This run uses the ASAP7 PDK with modified .lib files. The gates' delay, capacitance and power values were changed, so the results differ from those of the original ASAP7. The other PDK files (.lef, .gds, wire RC) are unchanged.

[src/rtl/uart_periph_if.sv]
// CPU-side register bus of the UART peripheral: chip select, write enable,
// 4-bit register address, 32-bit write data and combinational read data.
interface uart_periph_if;
  logic        cs;
  logic        wen;
  logic [3:0]  addr;
  logic [31:0] din;
  logic [31:0] dout;

  modport master (output cs, output wen, output addr, output din, input dout);
  modport slave  (input cs, input wen, input addr, input din, output dout);
endinterface

[src/rtl/uart_periph.sv]
// Memory-mapped 8N1 UART: one transmitter, one receiver, register map
// DR(0) / CTRL(1) / STAT(2) / CPB(3), addr[3:2] ignored.
// Optional feature macro: UART_LOOPBACK_EN (CTRL[2] routes TX into RX and
// holds the TxD pin high); without it CTRL[2] reads 0.
module uart_periph #(
  parameter int unsigned CLKS_PER_BIT = 217
) (
  input  logic           clk,
  input  logic           reset,
  uart_periph_if.slave   bus,
  input  logic           RxD,
  output logic           TxD
);

  typedef enum logic [1:0] {ST_IDLE = 2'd0, ST_START = 2'd1, ST_DATA = 2'd2, ST_STOP = 2'd3} state_e;

  logic [2:0]  ctrl_q;
  logic [15:0] cpb_q;
  state_e      tx_state_q;
  logic [15:0] tx_cnt_q;
  logic [2:0]  tx_bit_q;
  logic [7:0]  tx_shift_q;
  logic        txd_q;
  state_e      rx_state_q;
  logic [15:0] rx_cnt_q;
  logic [2:0]  rx_bit_q;
  logic [7:0]  rx_shift_q;
  logic [7:0]  rx_data_q;
  logic        rx_ready_q;
  logic        overrun_q;
  logic        frame_err_q;
  logic        rxd_meta_q;
  logic        rxd_sync_q;
  logic        rxd_prev_q;

  logic        wr_s, rd_s;
  logic        dr_wr_s, dr_rd_s, ctrl_wr_s, stat_wr_s, cpb_wr_s;
  logic        tx_busy_s, tx_start_s;
  logic        loop_s, rx_src_s;
  logic [2:0]  ctrl_d;
  logic [15:0] cpb_d;
  logic        unused_s;

  assign wr_s      = bus.cs & bus.wen;
  assign rd_s      = bus.cs & ~bus.wen;
  assign dr_wr_s   = wr_s & (bus.addr[1:0] == 2'd0);
  assign dr_rd_s   = rd_s & (bus.addr[1:0] == 2'd0);
  assign ctrl_wr_s = wr_s & (bus.addr[1:0] == 2'd1);
  assign stat_wr_s = wr_s & (bus.addr[1:0] == 2'd2);
  assign cpb_wr_s  = wr_s & (bus.addr[1:0] == 2'd3);
  assign tx_busy_s  = (tx_state_q != ST_IDLE);
  assign tx_start_s = dr_wr_s & ctrl_q[0] & ~tx_busy_s;
  assign cpb_d      = (bus.din[15:0] < 16'd2) ? 16'd2 : bus.din[15:0];
  assign unused_s   = ^{bus.din[31:16], bus.addr[3:2]};

`ifdef UART_LOOPBACK_EN
  assign ctrl_d = bus.din[2:0];
  assign loop_s = ctrl_q[2];
`else
  assign ctrl_d = {1'b0, bus.din[1:0]};
  assign loop_s = 1'b0;
`endif

  // Receiver listens to the internal TX line while looping back.
  assign rx_src_s = loop_s ? txd_q : RxD;
  assign TxD      = txd_q | loop_s;

  // Read-data mux; unused bits read as zero.
  always_comb begin
    bus.dout = 32'd0;
    case (bus.addr[1:0])
      2'd0:    bus.dout = {24'd0, rx_data_q};
      2'd1:    bus.dout = {29'd0, ctrl_q};
      2'd2:    bus.dout = {28'd0, frame_err_q, overrun_q, tx_busy_s, rx_ready_q};
      2'd3:    bus.dout = {16'd0, cpb_q};
      default: bus.dout = 32'd0;
    endcase
  end

  // Control and bit-period registers.
  always_ff @(posedge clk) begin
    if (reset) begin
      ctrl_q <= 3'd0;
      cpb_q  <= 16'(CLKS_PER_BIT);
    end else begin
      if (ctrl_wr_s) ctrl_q <= ctrl_d;
      if (cpb_wr_s)  cpb_q  <= cpb_d;
    end
  end

  // Transmit FSM; bit counter reloads from CPB at every bit boundary.
  always_ff @(posedge clk) begin
    if (reset) begin
      tx_state_q <= ST_IDLE;
      tx_cnt_q   <= 16'd0;
      tx_bit_q   <= 3'd0;
      tx_shift_q <= 8'd0;
      txd_q      <= 1'b1;
    end else begin
      case (tx_state_q)
        ST_IDLE: begin
          txd_q <= 1'b1;
          if (tx_start_s) begin
            tx_state_q <= ST_START;
            txd_q      <= 1'b0;
            tx_cnt_q   <= cpb_q - 16'd1;
            tx_shift_q <= bus.din[7:0];
          end
        end
        ST_START: begin
          if (tx_cnt_q == 16'd0) begin
            tx_state_q <= ST_DATA;
            txd_q      <= tx_shift_q[0];
            tx_shift_q <= {1'b0, tx_shift_q[7:1]};
            tx_bit_q   <= 3'd0;
            tx_cnt_q   <= cpb_q - 16'd1;
          end else begin
            tx_cnt_q <= tx_cnt_q - 16'd1;
          end
        end
        ST_DATA: begin
          if (tx_cnt_q == 16'd0) begin
            tx_cnt_q <= cpb_q - 16'd1;
            if (tx_bit_q == 3'd7) begin
              tx_state_q <= ST_STOP;
              txd_q      <= 1'b1;
            end else begin
              txd_q      <= tx_shift_q[0];
              tx_shift_q <= {1'b0, tx_shift_q[7:1]};
              tx_bit_q   <= tx_bit_q + 3'd1;
            end
          end else begin
            tx_cnt_q <= tx_cnt_q - 16'd1;
          end
        end
        ST_STOP: begin
          if (tx_cnt_q == 16'd0) tx_state_q <= ST_IDLE;
          else                   tx_cnt_q   <= tx_cnt_q - 16'd1;
        end
        default: begin
          tx_state_q <= ST_IDLE;
          txd_q      <= 1'b1;
        end
      endcase
    end
  end

  // Two-flop synchronizer plus previous-sample flop for edge detection.
  always_ff @(posedge clk) begin
    if (reset) begin
      rxd_meta_q <= 1'b1;
      rxd_sync_q <= 1'b1;
      rxd_prev_q <= 1'b1;
    end else begin
      rxd_meta_q <= rx_src_s;
      rxd_sync_q <= rxd_meta_q;
      rxd_prev_q <= rxd_sync_q;
    end
  end

  // Receive FSM and status flags; FSM sets are written last so they beat clears.
  always_ff @(posedge clk) begin
    if (reset) begin
      rx_state_q  <= ST_IDLE;
      rx_cnt_q    <= 16'd0;
      rx_bit_q    <= 3'd0;
      rx_shift_q  <= 8'd0;
      rx_data_q   <= 8'd0;
      rx_ready_q  <= 1'b0;
      overrun_q   <= 1'b0;
      frame_err_q <= 1'b0;
    end else begin
      if (dr_rd_s)                   rx_ready_q  <= 1'b0;
      if (stat_wr_s && bus.din[2])   overrun_q   <= 1'b0;
      if (stat_wr_s && bus.din[3])   frame_err_q <= 1'b0;
      case (rx_state_q)
        ST_IDLE: begin
          if (ctrl_q[1] && rxd_prev_q && !rxd_sync_q) begin
            rx_state_q <= ST_START;
            rx_cnt_q   <= (cpb_q >> 1) - 16'd1;
          end
        end
        ST_START: begin
          if (rx_cnt_q == 16'd0) begin
            if (rxd_sync_q) begin
              rx_state_q <= ST_IDLE;
            end else begin
              rx_state_q <= ST_DATA;
              rx_bit_q   <= 3'd0;
              rx_cnt_q   <= cpb_q - 16'd1;
            end
          end else begin
            rx_cnt_q <= rx_cnt_q - 16'd1;
          end
        end
        ST_DATA: begin
          if (rx_cnt_q == 16'd0) begin
            rx_shift_q <= {rxd_sync_q, rx_shift_q[7:1]};
            rx_cnt_q   <= cpb_q - 16'd1;
            if (rx_bit_q == 3'd7) rx_state_q <= ST_STOP;
            else                  rx_bit_q   <= rx_bit_q + 3'd1;
          end else begin
            rx_cnt_q <= rx_cnt_q - 16'd1;
          end
        end
        ST_STOP: begin
          if (rx_cnt_q == 16'd0) begin
            rx_state_q <= ST_IDLE;
            if (rxd_sync_q) begin
              rx_data_q  <= rx_shift_q;
              rx_ready_q <= 1'b1;
              if (rx_ready_q) overrun_q <= 1'b1;
            end else begin
              frame_err_q <= 1'b1;
            end
          end else begin
            rx_cnt_q <= rx_cnt_q - 16'd1;
          end
        end
        default: rx_state_q <= ST_IDLE;
      endcase
    end
  end

endmodule

[src/flat_wrapper.sv]
// flat-port wrapper written by rule: the top's interface ports become plain ports
module uart_periph_flat 
#(
  parameter int unsigned CLKS_PER_BIT = 217
)
  (clk, reset, RxD, TxD, bus_cs, bus_wen, bus_addr, bus_din, bus_dout);
  uart_periph_if bus_i ();
  input  logic clk;
  input  logic reset;
  input  logic RxD;
  output logic TxD;
  input wire logic [$bits(bus_i.cs)-1:0] bus_cs;
  input wire logic [$bits(bus_i.wen)-1:0] bus_wen;
  input wire logic [$bits(bus_i.addr)-1:0] bus_addr;
  input wire logic [$bits(bus_i.din)-1:0] bus_din;
  output wire logic [$bits(bus_i.dout)-1:0] bus_dout;
  assign bus_i.cs = bus_cs;
  assign bus_i.wen = bus_wen;
  assign bus_i.addr = bus_addr;
  assign bus_i.din = bus_din;
  assign bus_dout = bus_i.dout;
  uart_periph #(.CLKS_PER_BIT(CLKS_PER_BIT)) u_core (.clk(clk), .reset(reset), .bus(bus_i), .RxD(RxD), .TxD(TxD));
endmodule
[config.mk]
export PLATFORM = asap7
export DESIGN_NAME = uart_periph_flat
export DESIGN_NICKNAME = d
export VERILOG_FILES = /design/src/rtl/uart_periph_if.sv /design/src/rtl/uart_periph.sv /design/src/flat_wrapper.sv
export SDC_FILE = /design/constraint.sdc
export NUM_CORES = 1
export LEC_CHECK = 0
export BUFFER_PORTS_ARGS = -buffer_cell BUFx2_ASAP7_75t_R
export CAP_MARGIN = 0
export CORE_AREA = 0.5 0.5 15.9 16.1
export CORNER = TC
export CTS_CLUSTER_DIAMETER = 25
export DETAILED_ROUTE_END_ITERATION = 16
export DIE_AREA = 0 0 16.4 16.6
export SLEW_MARGIN = 20
export SYNTH_ARGS = -nofsm -noshare
export SYNTH_HDL_FRONTEND = slang
export SYNTH_SLANG_ARGS = --single-unit
export TC_NLDM_LIB_FILES = /design/modified/asap7sc7p5t_AO_RVT_TT_nldm_211120.lib /design/modified/asap7sc7p5t_INVBUF_RVT_TT_nldm_220122.lib /design/modified/asap7sc7p5t_OA_RVT_TT_nldm_211120.lib /design/modified/asap7sc7p5t_SIMPLE_RVT_TT_nldm_211120.lib /design/modified/asap7sc7p5t_SEQ_RVT_TT_nldm_220123.lib
[constraint.sdc]
# times in ps, capacitances in fF
create_clock -name clk -period 617 [get_ports clk]
set_input_delay 0 -clock clk [delete_from_list [all_inputs] [get_ports clk]]
set_output_delay 0 -clock clk [all_outputs]
set_load 2 [all_outputs]
[asap7_excerpts/config.mk]
# Excerpt of asap7/config.mk
# The design's config.mk overrides what is set with ?=.
export DONT_USE_CELLS          = *x1p*_ASAP7* *xp*_ASAP7*
export DONT_USE_CELLS          += SDF* ICG*
export IO_PLACER_H             ?= M4
export IO_PLACER_V             ?= M5
export PLACE_DENSITY ?= 0.60
export MIN_ROUTING_LAYER       ?= M2
export MIN_CLK_ROUTING_LAYER   ?= M4
export MAX_ROUTING_LAYER       ?= M7
[asap7_excerpts/tech.lef]
# Excerpt of asap7/lef/asap7_tech_1x_201209.lef
LAYER M2
  TYPE ROUTING ;
  DIRECTION HORIZONTAL ;
  WIDTH 0.018 ;
  PITCH 0.045 0.036 ;
END M2
LAYER M3
  TYPE ROUTING ;
  DIRECTION VERTICAL ;
  PITCH 0.036 ;
  WIDTH 0.018 ;
END M3
LAYER M4
  TYPE ROUTING ;
  DIRECTION HORIZONTAL ;
  PITCH 0.048 ;
  WIDTH 0.024 ;
END M4
LAYER M5
  TYPE ROUTING ;
  DIRECTION VERTICAL ;
  PITCH 0.048 ;
  WIDTH 0.024 ;
END M5
LAYER M6
  TYPE ROUTING ;
  DIRECTION HORIZONTAL ;
  PITCH 0.064 ;
  WIDTH 0.032 ;
END M6
LAYER M7
  TYPE ROUTING ;
  DIRECTION VERTICAL ;
  PITCH 0.064 ;
  WIDTH 0.032 ;
  TYPE ROUTING ;
  DIRECTION VERTICAL ;
END M7
# Excerpt of asap7/lef/asap7sc7p5t_28_R_1x_220121a.lef
SITE asap7sc7p5t
  CLASS CORE ;
  SIZE 0.054 BY 0.270 ;
END asap7sc7p5t
[asap7_excerpts/setRC.tcl]
# Excerpt of asap7/setRC.tcl
# kohm/um and fF/um, for estimates until the routed wires are extracted.
set_layer_rc -layer M2 -resistance 4.62311E-02 -capacitance 1.84542E-01
set_layer_rc -layer M3 -resistance 3.63251E-02 -capacitance 1.53955E-01
set_layer_rc -layer M4 -resistance 2.03083E-02 -capacitance 1.89434E-01
set_layer_rc -layer M5 -resistance 1.93005E-02 -capacitance 1.71593E-01
set_layer_rc -layer M6 -resistance 1.18619E-02 -capacitance 1.76146E-01
set_layer_rc -layer M7 -resistance 1.25311E-02 -capacitance 1.47030E-01
set_wire_rc -signal -resistance 3.23151E-02 -capacitance 1.73323E-01
set_wire_rc -clock -resistance 5.13971E-02 -capacitance 1.44549E-01
[asap7_excerpts/modified/cells.lib]
/* modified .lib (not the original values) */
/* Excerpt of the modified library that the flow read. It holds, for a selection of cell families,
   the type with the most total area after synthesis of the first run. It also covers part of the
   worst setup path after layout of the first run. Delay tables are given for some arcs of that
   path, cut to the rows and columns near its slews and loads. Further tables are examples, with
   their first few index points only. Units and nominal conditions, the same in each file, are given
   once. Everything else is left out. */
/* /design/modified/asap7sc7p5t_AO_RVT_TT_nldm_211120.lib (modified) */
library (asap7sc7p5t_AO_RVT_TT_nldm_211120) {
  delay_model : table_lookup;
  capacitive_load_unit (1,ff);
  leakage_power_unit : "1pW";
  time_unit : "1ps";
  voltage_unit : "1V";
  nom_voltage : 0.7;
  lu_table_template (delay_template_7x7_x1) {
    variable_1 : input_net_transition;
    variable_2 : total_output_net_capacitance;
  }
  cell (AO21x1_ASAP7_75t_R) {
    area : 0.08748;
    leakage_power () {
      value : 88.5731;
    }
    pin (Y) {
      direction : output;
      function : "(A1 * A2) + (B)";
      timing () {
        related_pin : "A1";
        timing_sense : positive_unate;
        timing_type : combinational;
        cell_rise (delay_template_7x7_x1) {
          index_1 ("40, 80");
          index_2 ("1.44, 2.88, 5.76");
          values ( \
            "38.7909, 47.7132, 64.6726", \
            "45.453, 54.5141, 71.5277" \
          );
        }
      }
    }
    pin (A1) {
      direction : input;
      capacitance : 0.572706;
      rise_capacitance : 0.572706;
      fall_capacitance : 0.563903;
    }
    pin (A2) {
      direction : input;
      capacitance : 0.587121;
      rise_capacitance : 0.587121;
      fall_capacitance : 0.586698;
    }
    pin (B) {
      direction : input;
      capacitance : 0.587859;
      rise_capacitance : 0.581445;
      fall_capacitance : 0.587859;
    }
  }
}
/* /design/modified/asap7sc7p5t_INVBUF_RVT_TT_nldm_220122.lib (modified) */
library (asap7sc7p5t_INVBUF_RVT_TT_nldm_211120) {
  lu_table_template (delay_template_7x7_x1) {
    variable_1 : input_net_transition;
    variable_2 : total_output_net_capacitance;
  }
  power_lut_template (power_template_7x7_x1) {
    variable_1 : input_transition_time;
    variable_2 : total_output_net_capacitance;
  }
  cell (BUFx2_ASAP7_75t_R) {
    area : 0.0729;
    leakage_power () {
      value : 94.1339;
    }
    pin (Y) {
      direction : output;
      function : "A";
      internal_power () {
        related_pin : "A";
        rise_power (power_template_7x7_x1) {
          index_1 ("5, 10, 20");
          index_2 ("1.44, 2.88, 5.76");
          values ( \
            "0.0903724, 0.0946941, 0.0985967", \
            "0.088477, 0.0924399, 0.0968594", \
            "0.0845317, 0.0870615, 0.0898992" \
          );
        }
      }
    }
    pin (A) {
      direction : input;
      capacitance : 0.406052;
      rise_capacitance : 0.406052;
      fall_capacitance : 0.406015;
    }
  }
  cell (BUFx6f_ASAP7_75t_R) {
    area : 0.1458;
    pin (Y) {
      direction : output;
      function : "A";
      timing () {
        related_pin : "A";
        timing_sense : positive_unate;
        timing_type : combinational;
        cell_rise (delay_template_7x7_x1) {
          index_1 ("40, 80");
          index_2 ("5.76, 11.52");
          values ( \
            "44.8647, 51.939", \
            "56.2718, 63.4692" \
          );
        }
      }
    }
    pin (A) {
      direction : input;
      capacitance : 0.914181;
      rise_capacitance : 0.913284;
      fall_capacitance : 0.914181;
    }
  }
  cell (INVx1_ASAP7_75t_R) {
    area : 0.04374;
    leakage_power () {
      value : 71.6223;
    }
    pin (Y) {
      direction : output;
      function : "!A";
      timing () {
        related_pin : "A";
        timing_sense : negative_unate;
        timing_type : combinational;
        cell_rise (delay_template_7x7_x1) {
          index_1 ("5, 10, 20");
          index_2 ("0.72, 1.44, 2.88");
          values ( \
            "8.49579, 12.1047, 19.1579", \
            "10.7002, 14.2876, 21.2949", \
            "14.2596, 18.7804, 26.0325" \
          );
        }
      }
    }
    pin (A) {
      direction : input;
      capacitance : 0.440149;
      rise_capacitance : 0.440149;
      fall_capacitance : 0.439949;
    }
  }
}
/* /design/modified/asap7sc7p5t_OA_RVT_TT_nldm_211120.lib (modified) */
library (asap7sc7p5t_OA_RVT_TT_nldm_211120) {
  lu_table_template (delay_template_7x7_x1) {
    variable_1 : input_net_transition;
    variable_2 : total_output_net_capacitance;
  }
  cell (OA211x2_ASAP7_75t_R) {
    area : 0.11664;
    leakage_power () {
      value : 122.003;
    }
    pin (Y) {
      direction : output;
      function : "(A1 * B * C) + (A2 * B * C)";
      timing () {
        related_pin : "A1";
        timing_sense : positive_unate;
        timing_type : combinational;
        cell_rise (delay_template_7x7_x1) {
          index_1 ("5, 10, 20");
          index_2 ("1.44, 2.88");
          values ( \
            "45.0651, 52.237", \
            "47.4788, 54.6597", \
            "52.7807, 59.9357" \
          );
        }
      }
    }
    pin (A1) {
      direction : input;
      capacitance : 0.444164;
      rise_capacitance : 0.439642;
      fall_capacitance : 0.444164;
    }
    pin (A2) {
      direction : input;
      capacitance : 0.470386;
      rise_capacitance : 0.470152;
      fall_capacitance : 0.470386;
    }
    pin (B) {
      direction : input;
      capacitance : 0.358369;
      rise_capacitance : 0.358369;
      fall_capacitance : 0.35267;
    }
    pin (C) {
      direction : input;
      capacitance : 0.368053;
      rise_capacitance : 0.368053;
      fall_capacitance : 0.360229;
    }
  }
}
/* /design/modified/asap7sc7p5t_SIMPLE_RVT_TT_nldm_211120.lib (modified) */
library (asap7sc7p5t_SIMPLE_RVT_TT_nldm_211120) {
  lu_table_template (delay_template_7x7_x1) {
    variable_1 : input_net_transition;
    variable_2 : total_output_net_capacitance;
  }
  power_lut_template (power_template_7x7_x1) {
    variable_1 : input_transition_time;
    variable_2 : total_output_net_capacitance;
  }
  cell (AND4x1_ASAP7_75t_R) {
    area : 0.10206;
    leakage_power () {
      value : 88.4427;
    }
    pin (Y) {
      direction : output;
      function : "(A * B * C * D)";
      timing () {
        related_pin : "C";
        timing_sense : positive_unate;
        timing_type : combinational;
        cell_rise (delay_template_7x7_x1) {
          index_1 ("40, 80, 160");
          index_2 ("1.44, 2.88, 5.76, 11.52");
          values ( \
            "70.7059, 83.254, 105.319, 146.772", \
            "80.0434, 92.9185, 115.43, 157.197", \
            "94.4232, 107.673, 130.399, 172.359" \
          );
        }
      }
    }
    pin (A) {
      direction : input;
      capacitance : 0.558943;
      rise_capacitance : 0.557855;
      fall_capacitance : 0.558943;
    }
    pin (B) {
      direction : input;
      capacitance : 0.51937;
      rise_capacitance : 0.51937;
      fall_capacitance : 0.508699;
    }
    pin (C) {
      direction : input;
      capacitance : 0.516346;
      rise_capacitance : 0.516346;
      fall_capacitance : 0.503925;
    }
    pin (D) {
      direction : input;
      capacitance : 0.533712;
      rise_capacitance : 0.533712;
      fall_capacitance : 0.521514;
    }
  }
  cell (MAJx2_ASAP7_75t_R) {
    area : 0.13122;
    leakage_power () {
      value : 129.783;
    }
    pin (Y) {
      direction : output;
      function : "(A * B) + (A * C) + (B * C)";
      timing () {
        related_pin : "A";
        timing_sense : positive_unate;
        timing_type : combinational;
        cell_rise (delay_template_7x7_x1) {
          index_1 ("5, 10, 20");
          index_2 ("1.44, 2.88");
          values ( \
            "23.333, 27.4733", \
            "24.9213, 29.0534", \
            "28.4041, 32.5201" \
          );
        }
      }
    }
    pin (A) {
      direction : input;
      capacitance : 0.60957;
      rise_capacitance : 0.609199;
      fall_capacitance : 0.60957;
    }
    pin (B) {
      direction : input;
      capacitance : 1.15026;
      rise_capacitance : 1.14115;
      fall_capacitance : 1.15026;
    }
    pin (C) {
      direction : input;
      capacitance : 0.97819;
      rise_capacitance : 0.97819;
      fall_capacitance : 0.977342;
    }
  }
  cell (NAND2x1_ASAP7_75t_R) {
    area : 0.08748;
    leakage_power () {
      value : 108.57;
    }
    pin (Y) {
      direction : output;
      function : "(!A) + (!B)";
      timing () {
        related_pin : "A";
        timing_sense : negative_unate;
        timing_type : combinational;
        cell_rise (delay_template_7x7_x1) {
          index_1 ("5, 10, 20");
          index_2 ("0.72, 1.44, 2.88");
          values ( \
            "14.1129, 18.1442, 26.007", \
            "16.4458, 20.6094, 28.446", \
            "21.421, 25.5061, 33.4398" \
          );
        }
      }
      internal_power () {
        related_pin : "B";
        rise_power (power_template_7x7_x1) {
          index_1 ("5, 10");
          index_2 ("0.72, 1.44, 2.88");
          values ( \
            "0.108581, 0.1129, 0.116399", \
            "0.10431, 0.107694, 0.111608" \
          );
        }
      }
    }
    pin (A) {
      direction : input;
      capacitance : 0.930772;
      rise_capacitance : 0.930772;
      fall_capacitance : 0.896733;
    }
    pin (B) {
      direction : input;
      capacitance : 0.930911;
      rise_capacitance : 0.929512;
      fall_capacitance : 0.930911;
    }
  }
  cell (NOR2x1_ASAP7_75t_R) {
    area : 0.08748;
    leakage_power () {
      value : 61.5471;
    }
    pin (Y) {
      direction : output;
      function : "(!A * !B)";
      timing () {
        related_pin : "A";
        timing_sense : negative_unate;
        timing_type : combinational;
        cell_rise (delay_template_7x7_x1) {
          index_1 ("5, 10, 20");
          index_2 ("0.72, 1.44");
          values ( \
            "10.0658, 13.1087", \
            "11.6966, 14.7635", \
            "14.2857, 17.6984" \
          );
        }
      }
    }
    pin (A) {
      direction : input;
      capacitance : 0.730993;
      rise_capacitance : 0.703532;
      fall_capacitance : 0.730993;
    }
    pin (B) {
      direction : input;
      capacitance : 0.742541;
      rise_capacitance : 0.742541;
      fall_capacitance : 0.740738;
    }
  }
  cell (OR3x1_ASAP7_75t_R) {
    area : 0.08748;
    leakage_power () {
      value : 84.9564;
    }
    pin (Y) {
      direction : output;
      function : "(A) + (B) + (C)";
      timing () {
        related_pin : "B";
        timing_sense : positive_unate;
        timing_type : combinational;
        cell_rise (delay_template_7x7_x1) {
          index_1 ("20, 40");
          index_2 ("0.72, 1.44, 2.88");
          values ( \
            "34.4033, 40.1197, 50.951", \
            "42.0834, 47.8569, 58.7876" \
          );
        }
      }
    }
    pin (A) {
      direction : input;
      capacitance : 0.485037;
      rise_capacitance : 0.485037;
      fall_capacitance : 0.483318;
    }
    pin (B) {
      direction : input;
      capacitance : 0.453511;
      rise_capacitance : 0.444229;
      fall_capacitance : 0.453511;
    }
    pin (C) {
      direction : input;
      capacitance : 0.453745;
      rise_capacitance : 0.443598;
      fall_capacitance : 0.453745;
    }
  }
  cell (TIELOx1_ASAP7_75t_R) {
    area : 0.04374;
    leakage_power () {
      value : 2.1026;
    }
    pin (L) {
      direction : output;
      function : "0";
    }
  }
  cell (XNOR2x2_ASAP7_75t_R) {
    area : 0.16038;
    leakage_power () {
      value : 217.614;
    }
    pin (Y) {
      direction : output;
      function : "(A * B) + (!A * !B)";
      timing () {
        related_pin : "A";
        timing_sense : positive_unate;
        timing_type : combinational;
        when : "B";
        cell_rise (delay_template_7x7_x1) {
          index_1 ("5, 10");
          index_2 ("1.44, 2.88");
          values ( \
            "26.8129, 31.338", \
            "28.2266, 32.7511" \
          );
        }
      }
    }
    pin (A) {
      direction : input;
      capacitance : 0.865663;
      rise_capacitance : 0.86187;
      fall_capacitance : 0.865663;
    }
    pin (B) {
      direction : input;
      capacitance : 0.83691;
      rise_capacitance : 0.83691;
      fall_capacitance : 0.743835;
    }
  }
}
/* /design/modified/asap7sc7p5t_SEQ_RVT_TT_nldm_220123.lib (modified) */
library (asap7sc7p5t_SEQ_RVT_TT_nldm_220123) {
  lu_table_template (delay_template_7x7) {
    variable_1 : input_net_transition;
    variable_2 : total_output_net_capacitance;
  }
  power_lut_template (passive_power_template_7x1) {
    variable_1 : input_transition_time;
  }
  cell (DFFHQNx1_ASAP7_75t_R) {
    area : 0.2916;
    leakage_power () {
      value : 273.387;
    }
    pin (QN) {
      direction : output;
      function : "IQN";
      timing () {
        related_pin : "CLK";
        timing_sense : non_unate;
        timing_type : rising_edge;
        cell_rise (delay_template_7x7) {
          index_1 ("20, 40, 80");
          index_2 ("2.88, 5.76");
          values ( \
            "95.7362, 115.43", \
            "103.741, 123.429", \
            "114.742, 134.436" \
          );
        }
      }
    }
    pin (CLK) {
      direction : input;
      capacitance : 0.493725;
      rise_capacitance : 0.493446;
      fall_capacitance : 0.493725;
      internal_power () {
        when : "(!D * !QN)";
        fall_power (passive_power_template_7x1) {
          index_1 ("5, 10");
          values ( \
            "0.504977, 0.501956" \
          );
        }
      }
    }
    pin (D) {
      direction : input;
      capacitance : 0.581175;
      rise_capacitance : 0.581175;
      fall_capacitance : 0.577934;
    }
    ff (IQN,IQNN) {
      clocked_on : "CLK";
      next_state : "!D";
    }
  }
}
Results with the modified .lib:
* Use of the excerpt's cells after synthesis of the first run
Instances and area:
- DFFHQNx1 | count 91, area 26.536 um^2
- NAND2x1 | count 87, area 7.611 um^2
- BUFx2 | count 95, area 6.926 um^2
- OA211x2 | count 48, area 5.599 um^2
- XNOR2x2 | count 28, area 4.491 um^2
- AO21x1 | count 42, area 3.674 um^2
- AND4x1 | count 29, area 2.960 um^2
- OR3x1 | count 25, area 2.187 um^2
- NOR2x1 | count 24, area 2.100 um^2
- INVx1 | count 45, area 1.968 um^2
- BUFx6f | count 7, area 1.021 um^2
- MAJx2 | count 2, area 0.262 um^2
- TIELOx1 | count 1, area 0.044 um^2
- other types (30) | count 238, area 27.148 um^2
- all cells | count 762, area 92.525 um^2

* Cell delays on the worst setup path of the routed design of the first run
Extracted parasitics: loads include the wires, and delays are computed at the effective capacitance, not at the whole load.
Launch: path type reg-to-reg, launch clock arrival 116.9 ps
Arc by arc:
- DFFHQNx1 | pins CLK to QN, edge in and out rise to rise, wire delay to the input 0.0 ps, slew at the input 52.9 ps, fanout 4, load capacitance 3.32 fF, arc delay 110.2 ps, output arrival 227.0 ps
- AND4x1 | pins C to Y, edge in and out rise to rise, wire delay to the input 0.4 ps, slew at the input 61.4 ps, fanout 3, load capacitance 3.02 fF, arc delay 89.3 ps, output arrival 316.7 ps
- AND3x4 | pins B to Y, edge in and out rise to rise, wire delay to the input 0.6 ps, slew at the input 63.7 ps, fanout 4, load capacitance 3.48 fF, arc delay 72.2 ps, output arrival 389.5 ps
- AND4x2 | pins D to Y, edge in and out rise to rise, wire delay to the input 0.1 ps, slew at the input 29.8 ps, fanout 4, load capacitance 3.12 fF, arc delay 80.6 ps, output arrival 470.3 ps
- AO21x1 | pins A1 to Y, edge in and out rise to rise, wire delay to the input 0.3 ps, slew at the input 46.4 ps, fanout 5, load capacitance 4.15 fF, arc delay 56.1 ps, output arrival 526.7 ps
- BUFx6f | pins A to Y, edge in and out rise to rise, wire delay to the input 0.5 ps, slew at the input 61.3 ps, fanout 13, load capacitance 9.11 fF, arc delay 54.7 ps, output arrival 581.9 ps
- OR3x1 | pins B to Y, edge in and out rise to rise, wire delay to the input 1.2 ps, slew at the input 32.4 ps, fanout 1, load capacitance 0.65 fF, arc delay 38.6 ps, output arrival 621.7 ps
- AND5x1 | pins E to Y, edge in and out rise to rise, wire delay to the input 0.1 ps, slew at the input 21.1 ps, fanout 1, load capacitance 0.66 fF, arc delay 76.1 ps, output arrival 697.8 ps
At the end point: arrival time 697.9 ps, data required time 717.7 ps, path slack 19.8 ps

Results with the modified .lib:
==> out/results.ini, run 1 <==
[final_layout]
diodes = 0
layout_common_cells = BUFx2 (102), DFFHQNx1 (91), NAND2x1 (87)
n_fill_cell = 1151
final_common_cell = BUFx2
stdcell_count = 913
register_area_um2 = 26.5
final_nets = 835
multi_input_area_um2 = 53.8
drive_gt1_share_pct = 40.1
synthToLayoutAreaGrowth_pct = 8.97

[logic_synthesis]
synth-seq-area-share_pct = 28.7
synth.distinct_cells = 43
syn_avg_cell_area_um2 = 0.121
synthArstFlopShare_pct = 0
syn_area_um2 = 92.5
yosysTopAreaCell = DFFHQNx1
ys_ff_latch = 91
synthTopCellsByArea = DFFHQNx1 (29%), NAND2x1 (8.2%), BUFx2 (7.5%)
netlist_instances = 762
yosysWarningCount = 1
synth_top_cell_area_share_pct = 28.7
synthFlopType = DFFHQNx1

[drt]
route.m3.wl_mm = 1.04
routed_wl_mm = 2.01
avgRoutedWirePerCell_um = 2.20
drt_iter0_markers = 142
dr_total_vias = 6847
route.m4.wl_um = 132
via_per_inst = 7.50
drc = 0
wl_m2_um = 789
ant_nets = 0
dr.pass1.iters = 4

[clock_tree]
cts_max_level = 3
clock-root-buffer = BUFx4
cts_tree = built
clk_pin_slew_ps = 53
worst_skew_pair.late_latency_ps = 119
max-clock-path-buffers = 2
cts_sinks = 91
numCtsBuffers = 9

[power_and_ir_drop]
internal-power_uw = 276
pwr-share-comb_pct = 42.2
leakagePower_nw = 93.3
clockPowerShare_pct = 19.8
power.share.switching_pct = 44.1
power_density_nw_per_um2 = 4900
max-vdd-ir-drop_mv = 1.88
power.net_switching_uw = 218
p_seq_share_pct = 38.0

[critical_path]
cp.required_ps = 718
reg2reg_depth = 7
critPathArrivalTime_ps = 698
path_max_fanout = 13
start_kind = flop
timing.rr.end = u_core.tx_cnt_q[8]
r2r-start = u_core.tx_cnt_q[9]
worstSetupEndpointType = flop
rrSetupSlack_ps = 20
worstSetupPathType = reg2reg

[placement]
dp_slack_ps = 21.9
hpwl_mm = 1.44
routabilityCongestion = 0.553
dp_cells = 832
port_buffers = 39

[timing]
rsz0062_at_grt = false
tns_ps = 0
period_needed_ps = 597
fin_ws_ps = 19.8
fin_skew_ps = 8.78
slew_violations = 0
max_freq_ghz = 1.67
period_share_pct = 96.8
max_slew_margin_pct = 37.9
tightest_slew_ps = 199
hold_viol = 0
setup_viol = 0

[floorplanning]
die_area_um2 = 272
initial_core_util_pct = 39.2
rows = 57
die_y_um = 16.6
core_um2 = 236
io_pins = 74
dieWidth_um = 16.4

[worst_hold_path]
min-delay-start = bus_din[7]
min_path_type = in2reg
hold_end = u_core.tx_shift_q[7]
hold_depth = 6

[status]
status = finished clean

[global_route]
grt_usage_pct = 8.91
grt_first_pass_wirelength_mm = 3.12
grt_pass1_vias = 6251
grt_overflow = 0
grt_start_max_net_pins = 45

[run]
maxCapViolCount = 0

-- what timing repair did --
action / in CTS / in global routing
endpoints found under the setup margin: 0 / 2
endpoints found under the hold margin: 43 / 10
hold buffers: 54 / 9
resized for setup: 0 / 1
setup buffers: 0 / 2
-- worst max-delay path: stages (launching register included) --
cell and delay [ps]:
DFFHQNx1 110, AND4x1 89, AND3x4 72, AND4x2 81, AO21x1 56, BUFx6f 55, OR3x1 39, AND5x1 76
-- state kept, by name, summed over array words and instances, names as in the netlist, 2 cells and up --
name	cells
u_core.tx_shift_q	8
u_core.tx_cnt_q	16
u_core.rx_bit_q	3
u_core.rx_shift_q	8
u_core.rx_cnt_q	16
u_core.tx_state_q	2
u_core.cpb_q	16
u_core.tx_bit_q	3
u_core.rx_state_q	2
u_core.ctrl_q	2
u_core.rx_data_q	8
-- how the worst max path moves through the flow --
stage                  startpoint  cells past startpoint                   end
3_3_place_gp   u_core.tx_cnt_q[0]                      6  u_core.tx_shift_q[7]
3_5_place_dp   u_core.tx_cnt_q[0]                      6  u_core.tx_shift_q[7]
5_1_grt        u_core.tx_cnt_q[9]                      7    u_core.tx_cnt_q[8]
2_1_floorplan  u_core.rx_cnt_q[7]                      9   u_core.rx_data_q[5]
6_report       u_core.tx_cnt_q[9]                      7    u_core.tx_cnt_q[8]
4_1_cts        u_core.tx_cnt_q[0]                      6  u_core.tx_shift_q[7]
-- cell usage after synthesis (2+ instances only) --
| library cell | n |
|---|---|
| AND4x1 | 29 |
| AOI21x1 | 15 |
| OAI22x1 | 10 |
| AO221x1 | 8 |
| AND2x2 | 31 |
| DFFHQNx1 | 91 |
| BUFx6f | 7 |
| OR2x2 | 8 |
| AND5x2 | 2 |
| AO32x1 | 17 |
| BUFx3 | 20 |
| OAI21x1 | 10 |
| OA21x2 | 33 |
| XOR2x2 | 7 |
| OA211x2 | 48 |
| AND3x1 | 28 |
| AO222x2 | 2 |
| AOI211x1 | 4 |
| OA31x2 | 3 |
| XNOR2x2 | 28 |
| OR3x1 | 25 |
| INVx1 | 45 |
| NAND2x1 | 87 |
| MAJx2 | 2 |
| AND3x2 | 2 |
| NAND3x1 | 5 |
| BUFx2 | 95 |
| BUFx4f | 2 |
| NOR2x1 | 24 |
| OR4x1 | 8 |
| AO21x1 | 42 |
| AND4x2 | 2 |
| AND5x1 | 11 |
| OR5x1 | 2 |
-- routing by layer --
metal | share of wire (%) | global-route usage, % | up-vias
M7 | 0 | 0 | -
M5 | 2.1 | 1.92 | 0
M6 | 0 | 0 | 0
M3 | 52 | 18.7 | 362
M4 | 6.6 | 1.75 | 58
M2 | 39 | 20.6 | 3750
M1 | - | - | 2677
-- power groups by stage --
stage	Sequential (mW)	Combinational (mW)	Clock, mW
2_1_floorplan	0.190	0.177	0
3_3_place_gp	0.194	0.199	0
3_5_place_dp	0.195	0.201	0
4_1_cts	0.187	0.205	0.0990
5_1_grt	0.189	0.218	0.105
6_report	0.188	0.208	0.0979
-- cell families (layout without fill, tap and decap cells) --
kind of cell,count (synthesis),in the layout,synth area share (%)
other,1,16,0.0473
buffers and inverters,170,192,13.1
and+or+nand+nor,267,267,27.4
DFF,91,91,28.7
xor gates and xnor gates,35,35,6.07
AOI/OAI and AO/OA,196,196,24.3
adders and majority gates,2,2,0.284
-- metrics by stage --
stage	utilization (%)	hold WS (ps)	power, mW	instance area (µm²)
after detailed placement	39.4	53.7	0.396	93.1
after floorplan	-	18.6	0.367	93.2
after global placement	39.4	53.6	0.393	93.1
after global routing	42.7	3.81	0.512	101
final	42.7	9.62	0.494	101
after CTS	42.3	0.0376	0.492	99.9
-- layout make-up --
class                   instances  share of cell area [%]
clock buffers                   9                   0.911
clock inverters                 7                    1.88
inverters                      45                    1.97
multi-input cells             500                    53.4
flip-flops and latches         91                    26.3
well taps                     114                    3.30
tie cells                      16                   0.694
repair buffers                131                    11.6
(Power assumes the default switching activity.)
==> inputs of run 2 (changes only) <==
Settings changed: ABC_AREA set to 1, CORE_AREA 0.5 0.5 15.9 16.1 to 0.5 0.5 16.9 17.1, DIE_AREA 0 0 16.4 16.6 to 0 0 17.4 17.6.
Clock period 617 ps to 665 ps, I/O delays scaled along.
Results with the modified .lib:
==> run 2 against run 1 <==
Net effect:
- count of clock-buffer cells in the layout unchanged
- synthesized cell count grew 24%
- setup slack improved by 89 ps
- first-iteration DRC count down 39%
- clock power fell by 7.9%
- die area increased by 12%
- clock skew increased by 2.2 ps
- critical path type unchanged
==> out/results.ini, run 2 <==
[power_and_ir_drop]
clockPowerShare_pct = 13.2  ; -6.6 points
pwr-share-comb_pct = 55.9  ; +14 points
finalPower_uw = 682  ; +38%
power_density_nw_per_um2 = 5830  ; +19%
power.net_switching_uw = 352  ; +61%
p_seq_share_pct = 30.9  ; -7.1 points
leakagePower_nw = 90.0  ; -3.5%
internal-power_uw = 331  ; +20%
max-vdd-ir-drop_mv = 1.74  ; -7.7%
power.share.switching_pct = 51.5  ; +7.4 points

[logic_synthesis]
ys_ff_latch = 91  ; unchanged
yosysWarningCount = 1  ; unchanged
synthArstFlopShare_pct = 0  ; unchanged
netlist_instances = 946  ; +24%
synth_most_common_cell = NOR2x1
synthFlopType = DFFHQNx1
synth-seq-area-share_pct = 25.1  ; -3.6 points
yosysTopAreaCell = DFFHQNx1
synth.distinct_cells = 31  ; -28%
syn_avg_cell_area_um2 = 0.112  ; -7.9%
synthTopCellsByArea = DFFHQNx1 (25%), NOR2x1 (23%), NOR3x1 (10%)
synth_top_cell_area_share_pct = 25.1  ; -3.6 points
synthTopCellsByCount = NOR2x1 (277), INVx1 (165), DFFHQNx1 (91), NOR3x1 (68), OA21x2 (63)
syn_area_um2 = 106  ; +14%

[clock_tree]
clk_pin_slew_ps = 57  ; +4 ps
worst_skew_pair.late_latency_ps = 118  ; about the same
cts_tree = built
max-clock-path-buffers = 2  ; unchanged
clock-root-buffer = BUFx4
cts_setup_buffers = 0  ; unchanged
cts_max_level = 3  ; unchanged
post_cts_resized = 0  ; unchanged
numCtsBuffers = 9  ; unchanged
cts_sinks = 91  ; unchanged

[final_layout]
drive_gt1_share_pct = 26.8  ; -13 points
diodes = 0  ; unchanged
final_nets = 1066  ; +28%
final_common_cell = NOR2x1
layout_common_cells = NOR2x1 (277), INVx1 (164), BUFx2 (103)
top_regs = u_core.cpb_q (16), u_core.rx_cnt_q (16), u_core.tx_cnt_q (16)
n_fill_cell = 1469  ; +28%
synthToLayoutAreaGrowth_pct = 10.6

[floorplanning]
dieWidth_um = 17.4  ; +6.1%
core_um2 = 269  ; +14%
initial_core_util_pct = 39.4  ; +0.19 points
die_area_um2 = 306  ; +12%
die_y_um = 17.6  ; +6.0%
rows = 61  ; +7.0%
io_pins = 74  ; unchanged

[worst_hold_path]
min-delay-start = reset
min_path_type = in2reg

[drt]
routed_wl_mm = 1.89  ; -5.8%
ant_nets = 0  ; unchanged
drc = 0  ; unchanged
dr_total_vias = 6860  ; +0.19%
avgRoutedWirePerCell_um = 1.64  ; -25%
dr.pass1.iters = 3  ; -1
via_per_inst = 5.95  ; -21%
drt_iter0_markers = 87  ; -39%

[critical_path]
cp.required_ps = 764  ; +46 ps
worstSetupEndpointType = flop
worstSetupPathType = reg2reg
path_max_fanout = 19  ; +6
crit_path_start = u_core.tx_cnt_q[0]
start_kind = flop
r2r-start = u_core.tx_cnt_q[0]
critPathArrivalTime_ps = 656  ; -42 ps

[placement]
port_buffers = 39  ; unchanged
dp_slack_ps = 156  ; +134 ps
hpwl_mm = 1.40  ; -2.9%
routabilityCongestion = 0.546  ; -1.3%

[timing]
max_slew_margin_pct = 40.8  ; +2.9 points
hold_ws_ps = 2.14  ; -7.47 ps
setup_viol = 0  ; unchanged
rsz0062_at_grt = false
tns_ps = 0  ; unchanged
fin_ws_ps = 109  ; +88.8 ps
period_needed_ps = 556  ; -40.8 ps
max_freq_ghz = 1.80  ; +7.3%
period_share_pct = 83.7  ; -13 points
tightest_slew_ps = 189  ; -9.31 ps
fin_skew_ps = 10.9  ; +2.15 ps
slew_violations = 0  ; unchanged
hold_viol = 0  ; unchanged

[status]
status = finished clean

[global_route]
grt_overflow = 0  ; unchanged
grt_usage_pct = 7.83  ; -1.1 points
grt_start_max_net_pins = 57  ; +27%
grt_pass1_vias = 6689  ; +7.0%
grt_first_pass_wirelength_mm = 3.10  ; -0.61%

[run]
maxCapViolCount = 0  ; unchanged

[run 2: changes by cell type after synthesis, moves of 23 or more]
cell and change:
AND4x1 -27, AO21x1 -32, AOI21x1 +25, BUFx2 -48, INVx1 +120, NAND2x1 -35
NOR2x1 +253, NOR3x1 +67, OA211x2 -47, OA21x2 +30, XNOR2x2 -23, XOR2x2 +32
[run 2: kinds of logic after synthesis]
logic type      count (synthesis)  synth area share, %
compound gates                127                 13.2
buf+inv                       226                 11.4
other cells                     1               0.0413
simple gates                  457                 43.5
flops                          91                 25.1
xor+xnor                       44                 6.67
[run 2: worst paths after layout]
kind                               end  depth (start not counted)  slack [ps]
hold reg to reg      u_core.rxd_sync_q                          1          70
setup / recovery  u_core.tx_shift_q[4]                         12         109
hold / removal        u_core.overrun_q                          4           2
setup reg to reg  u_core.tx_shift_q[4]                         12         109
[run 2: cell type report]
cell class	count	area (µm²)	area share, %
repair buffers	109	8.33	7.11
tie cells	16	0.700	0.598
clock inverters	7	2.35	2.01
multi-input cells	628	67.1	57.3
clock buffers	9	0.919	0.785
well taps	122	3.56	3.04
flip-flops and latches	91	26.5	22.7
inverters	170	7.55	6.45
[run 2: per-layer routing]
layer  GRT usage [%]  wire (µm)
M2              18.4        841
M3              16.3        941
M4              1.13         65
M5              2.00         40
M6                 0          0
M7                 0          0
[run 2: critical path: stages, from the launching register on]
cell and delay [ps]:
DFFHQNx1 117, NAND2x2 44, NOR2x2 28, NAND2x2 41, NOR3x1 33, AOI21x1 37
NOR2x2 55, INVx3 41, NOR2x2 35, INVx3 32, NOR2x1 18, NOR3x1 13
BUFx2 40
[run 2: power groups by stage]
stage | registers [mW] | clock network, mW | logic (mW)
global route | 0.213 | 0.0963 | 0.409
finish | 0.211 | 0.0902 | 0.381
floorplan | 0.211 | 0 | 0.347
detailed placement | 0.218 | 0 | 0.377
CTS | 0.211 | 0.0926 | 0.384
global placement | 0.218 | 0 | 0.376
[run 2: what timing repair did]
item	4_1_cts	5_1_grt
hold endpoints to repair	71	2
setup endpoints to repair	0	0
hold buffers	63	2
[run 2: through the flow]
stage | utilization, % | cell area, µm² | cells
2_1_floorplan | - | 106 | 961
3_3_place_gp | 40.6 | 109 | 1071
3_5_place_dp | 40.6 | 109 | 1071
4_1_cts | 43.5 | 117 | 1150
5_1_grt | 43.6 | 117 | 1152
6_report | 43.6 | 117 | 1152
==> inputs of run 3 (changes only) <==
Clock period 665 ps to 480 ps, I/O delays scaled along.
Results with the modified .lib:
==> run 3 against run 2 <==
Net effect:
- final cell count rose by 1.4%
- sequential share of layout area is 0.44 points lower
- setup slack worse by 79 ps
- flip-flop and latch count unchanged
- global-route usage is 0.068 points higher
- combinational power is 44% higher
- final area up 2.0%
- sequential power grew 37%
- largest power group unchanged
- highest routed layer unchanged
==> out/results.ini, run 3 (synthesis gave the netlist of run 2 again) <==
[floorplanning]
initial_core_util_pct = 39.4  ; unchanged
dieWidth_um = 17.4  ; unchanged
rows = 61  ; unchanged
core_um2 = 269  ; unchanged
die_area_um2 = 306  ; unchanged
io_pins = 74  ; unchanged
die_y_um = 17.6  ; unchanged

[critical_path]
crit_path_frequent_cell = NOR2x1
cp_slowest_cell = DFFHQNx1
path_max_fanout = 9  ; -10
worstSetupPathType = reg2reg
cp_cell_sequence = NAND2x1 > NOR3x1 > NAND2x2 > NOR2x2 > INVx1 > NOR2x1 > INVx2 > NOR2x1 > NOR3x1 > NOR2x1 > NOR2x1 > NOR2x1
r2r-start = u_core.rx_cnt_q[4]
worstSetupEndpointType = flop
critPathArrivalTime_ps = 566  ; -90 ps
start_kind = flop
reg2reg_depth = 12  ; unchanged
crit_path_start = u_core.rx_cnt_q[4]
cpPeakStageDelay_ps = 111  ; -6 ps
cp.required_ps = 595  ; -169 ps
crit_path_end = u_core.rx_cnt_q[11]
timing.rr.end = u_core.rx_cnt_q[11]
rrSetupSlack_ps = 29  ; -79 ps

[final_layout]
n_fill_cell = 1404  ; -4.4%
final_common_cell = NOR2x1
final_nets = 1082  ; +1.5%
multi_input_area_um2 = 67.1  ; unchanged
register_area_um2 = 26.6  ; about the same
diodes = 0  ; unchanged
drive_gt1_share_pct = 28.0  ; +1.2 points
synthToLayoutAreaGrowth_pct = 12.9
stdcell_count = 1168  ; +1.4%
top_regs = u_core.cpb_q (16), u_core.rx_cnt_q (16), u_core.tx_cnt_q (16)
layout_common_cells = NOR2x1 (277), INVx1 (164), BUFx2 (100)

[clock_tree]
worst_skew_pair.late_latency_ps = 119  ; about the same
numCtsBuffers = 9  ; unchanged
clk_pin_slew_ps = 60  ; +3 ps
clock-root-buffer = BUFx4
cts_max_level = 3  ; unchanged
max-clock-path-buffers = 2  ; unchanged
cts_tree = built
cts_sinks = 91  ; unchanged

[global_route]
grt_overflow = 0  ; unchanged
grt_first_pass_wirelength_mm = 3.10  ; about the same
grt_usage_pct = 7.89  ; +0.068 points
grt_start_max_net_pins = 40  ; -30%
grt_pass1_vias = 6553  ; -2.0%

[drt]
via_per_inst = 5.98  ; +0.34%
dr_total_vias = 6979  ; +1.7%
avgRoutedWirePerCell_um = 1.65  ; +0.82%
ant_nets = 0  ; unchanged
routed_wl_mm = 1.93  ; +2.2%
drc = 0  ; unchanged
drt_iter0_markers = 72  ; -17%
dr.pass1.iters = 3  ; unchanged

[placement]
hpwl_mm = 1.43  ; +2.2%
routabilityCongestion = 0.551  ; +0.92%
port_buffers = 39  ; unchanged
dp_slack_ps = 15.7  ; -140 ps
dp_cells = 1085  ; +1.3%

[timing]
slew_violations = 0  ; unchanged
max_slew_margin_pct = 46.5  ; +5.7 points
setup_viol = 0  ; unchanged
period_needed_ps = 451  ; -106 ps
period_share_pct = 93.9  ; +10 points
tns_ps = 0  ; unchanged
fin_ws_ps = 29.2  ; -79.4 ps
tightest_slew_ps = 171  ; -18.3 ps
rsz0062_at_grt = false
hold_viol = 0  ; unchanged
max_freq_ghz = 2.22  ; +23%
fin_skew_ps = 10.6  ; -0.325 ps

[status]
status = finished clean

[power_and_ir_drop]
power_density_nw_per_um2 = 8120  ; +39%
finalPower_uw = 969  ; +42%
max-vdd-ir-drop_mv = 3.35  ; +93%
leakagePower_nw = 94.4  ; +4.9%

[worst_hold_path]
hold_depth = 5  ; +1
min_path_type = in2reg

[run]
maxCapViolCount = 0  ; unchanged

-- run 3: cell count changes in the layout (fill, tap and decap cells not counted), sizes merged --
cell     before  now
INV         171  172
BUF         118  134
CKINVDC       6    5
-- run 3: worst max-delay path, delay by kind of cell, from the launching register on --
family                 cells  cell delay, ps
buffers and inverters      2              78
and+or+nand+nor           10             255
DFF                        1             111
-- run 3: worst min-delay path by stage --
stage	start	to	slack (ps)
finish	bus_din[10]	u_core.cpb_q[10]	9
global route	bus_din[10]	u_core.cpb_q[10]	0.2
CTS	bus_wen	u_core.rx_ready_q	1
detailed placement	RxD	u_core.rxd_meta_q	28
global placement	RxD	u_core.rxd_meta_q	28
floorplan	RxD	u_core.rxd_meta_q	-0.8
-- run 3: final cells by class --
type	count	area share, %
clock buffers	9	0.769
clock inverters	7	1.78
inverters	170	6.34
multi-input cells	628	56.2
flip-flops and latches	91	22.2
well taps	122	2.98
tie cells	16	0.586
repair buffers	125	9.11
-- run 3: report_power, final --
part / internal (mW) / switching, mW
sequential: 0.254 / 0.0353
clock: 0.0282 / 0.102
combinational: 0.191 / 0.359
total: 0.473 / 0.497
-- run 3: repair_timing --
action                     CTS  global route
hold endpoints to repair    43             1
setup buffers                0             5
setup endpoints to repair    0            22
gates resized for setup      0             2
hold buffers                61             1
-- run 3: per-layer routing --
metal  track usage, %  part of all wire (%)  wire length [µm]  vias up
M7                  0                     0                 0        -
M6                  0                     0                 0        0
M5               1.68                   1.7                33        0
M4               1.38                   4.0                77       38
M3               16.3                    50               961      184
M2               18.9                    44               858     3729
M1                  -                     -                 -     3028
-- run 3: stage by stage --
stage	hold WS [ps]	instance area, µm²	util (%)
global placement	28.1	111	41.4
floorplan	-0.813	106	-
finish	8.75	119	44.5
detailed placement	28.5	111	41.4
global route	0.220	119	44.5
CTS	1.50	119	44.2
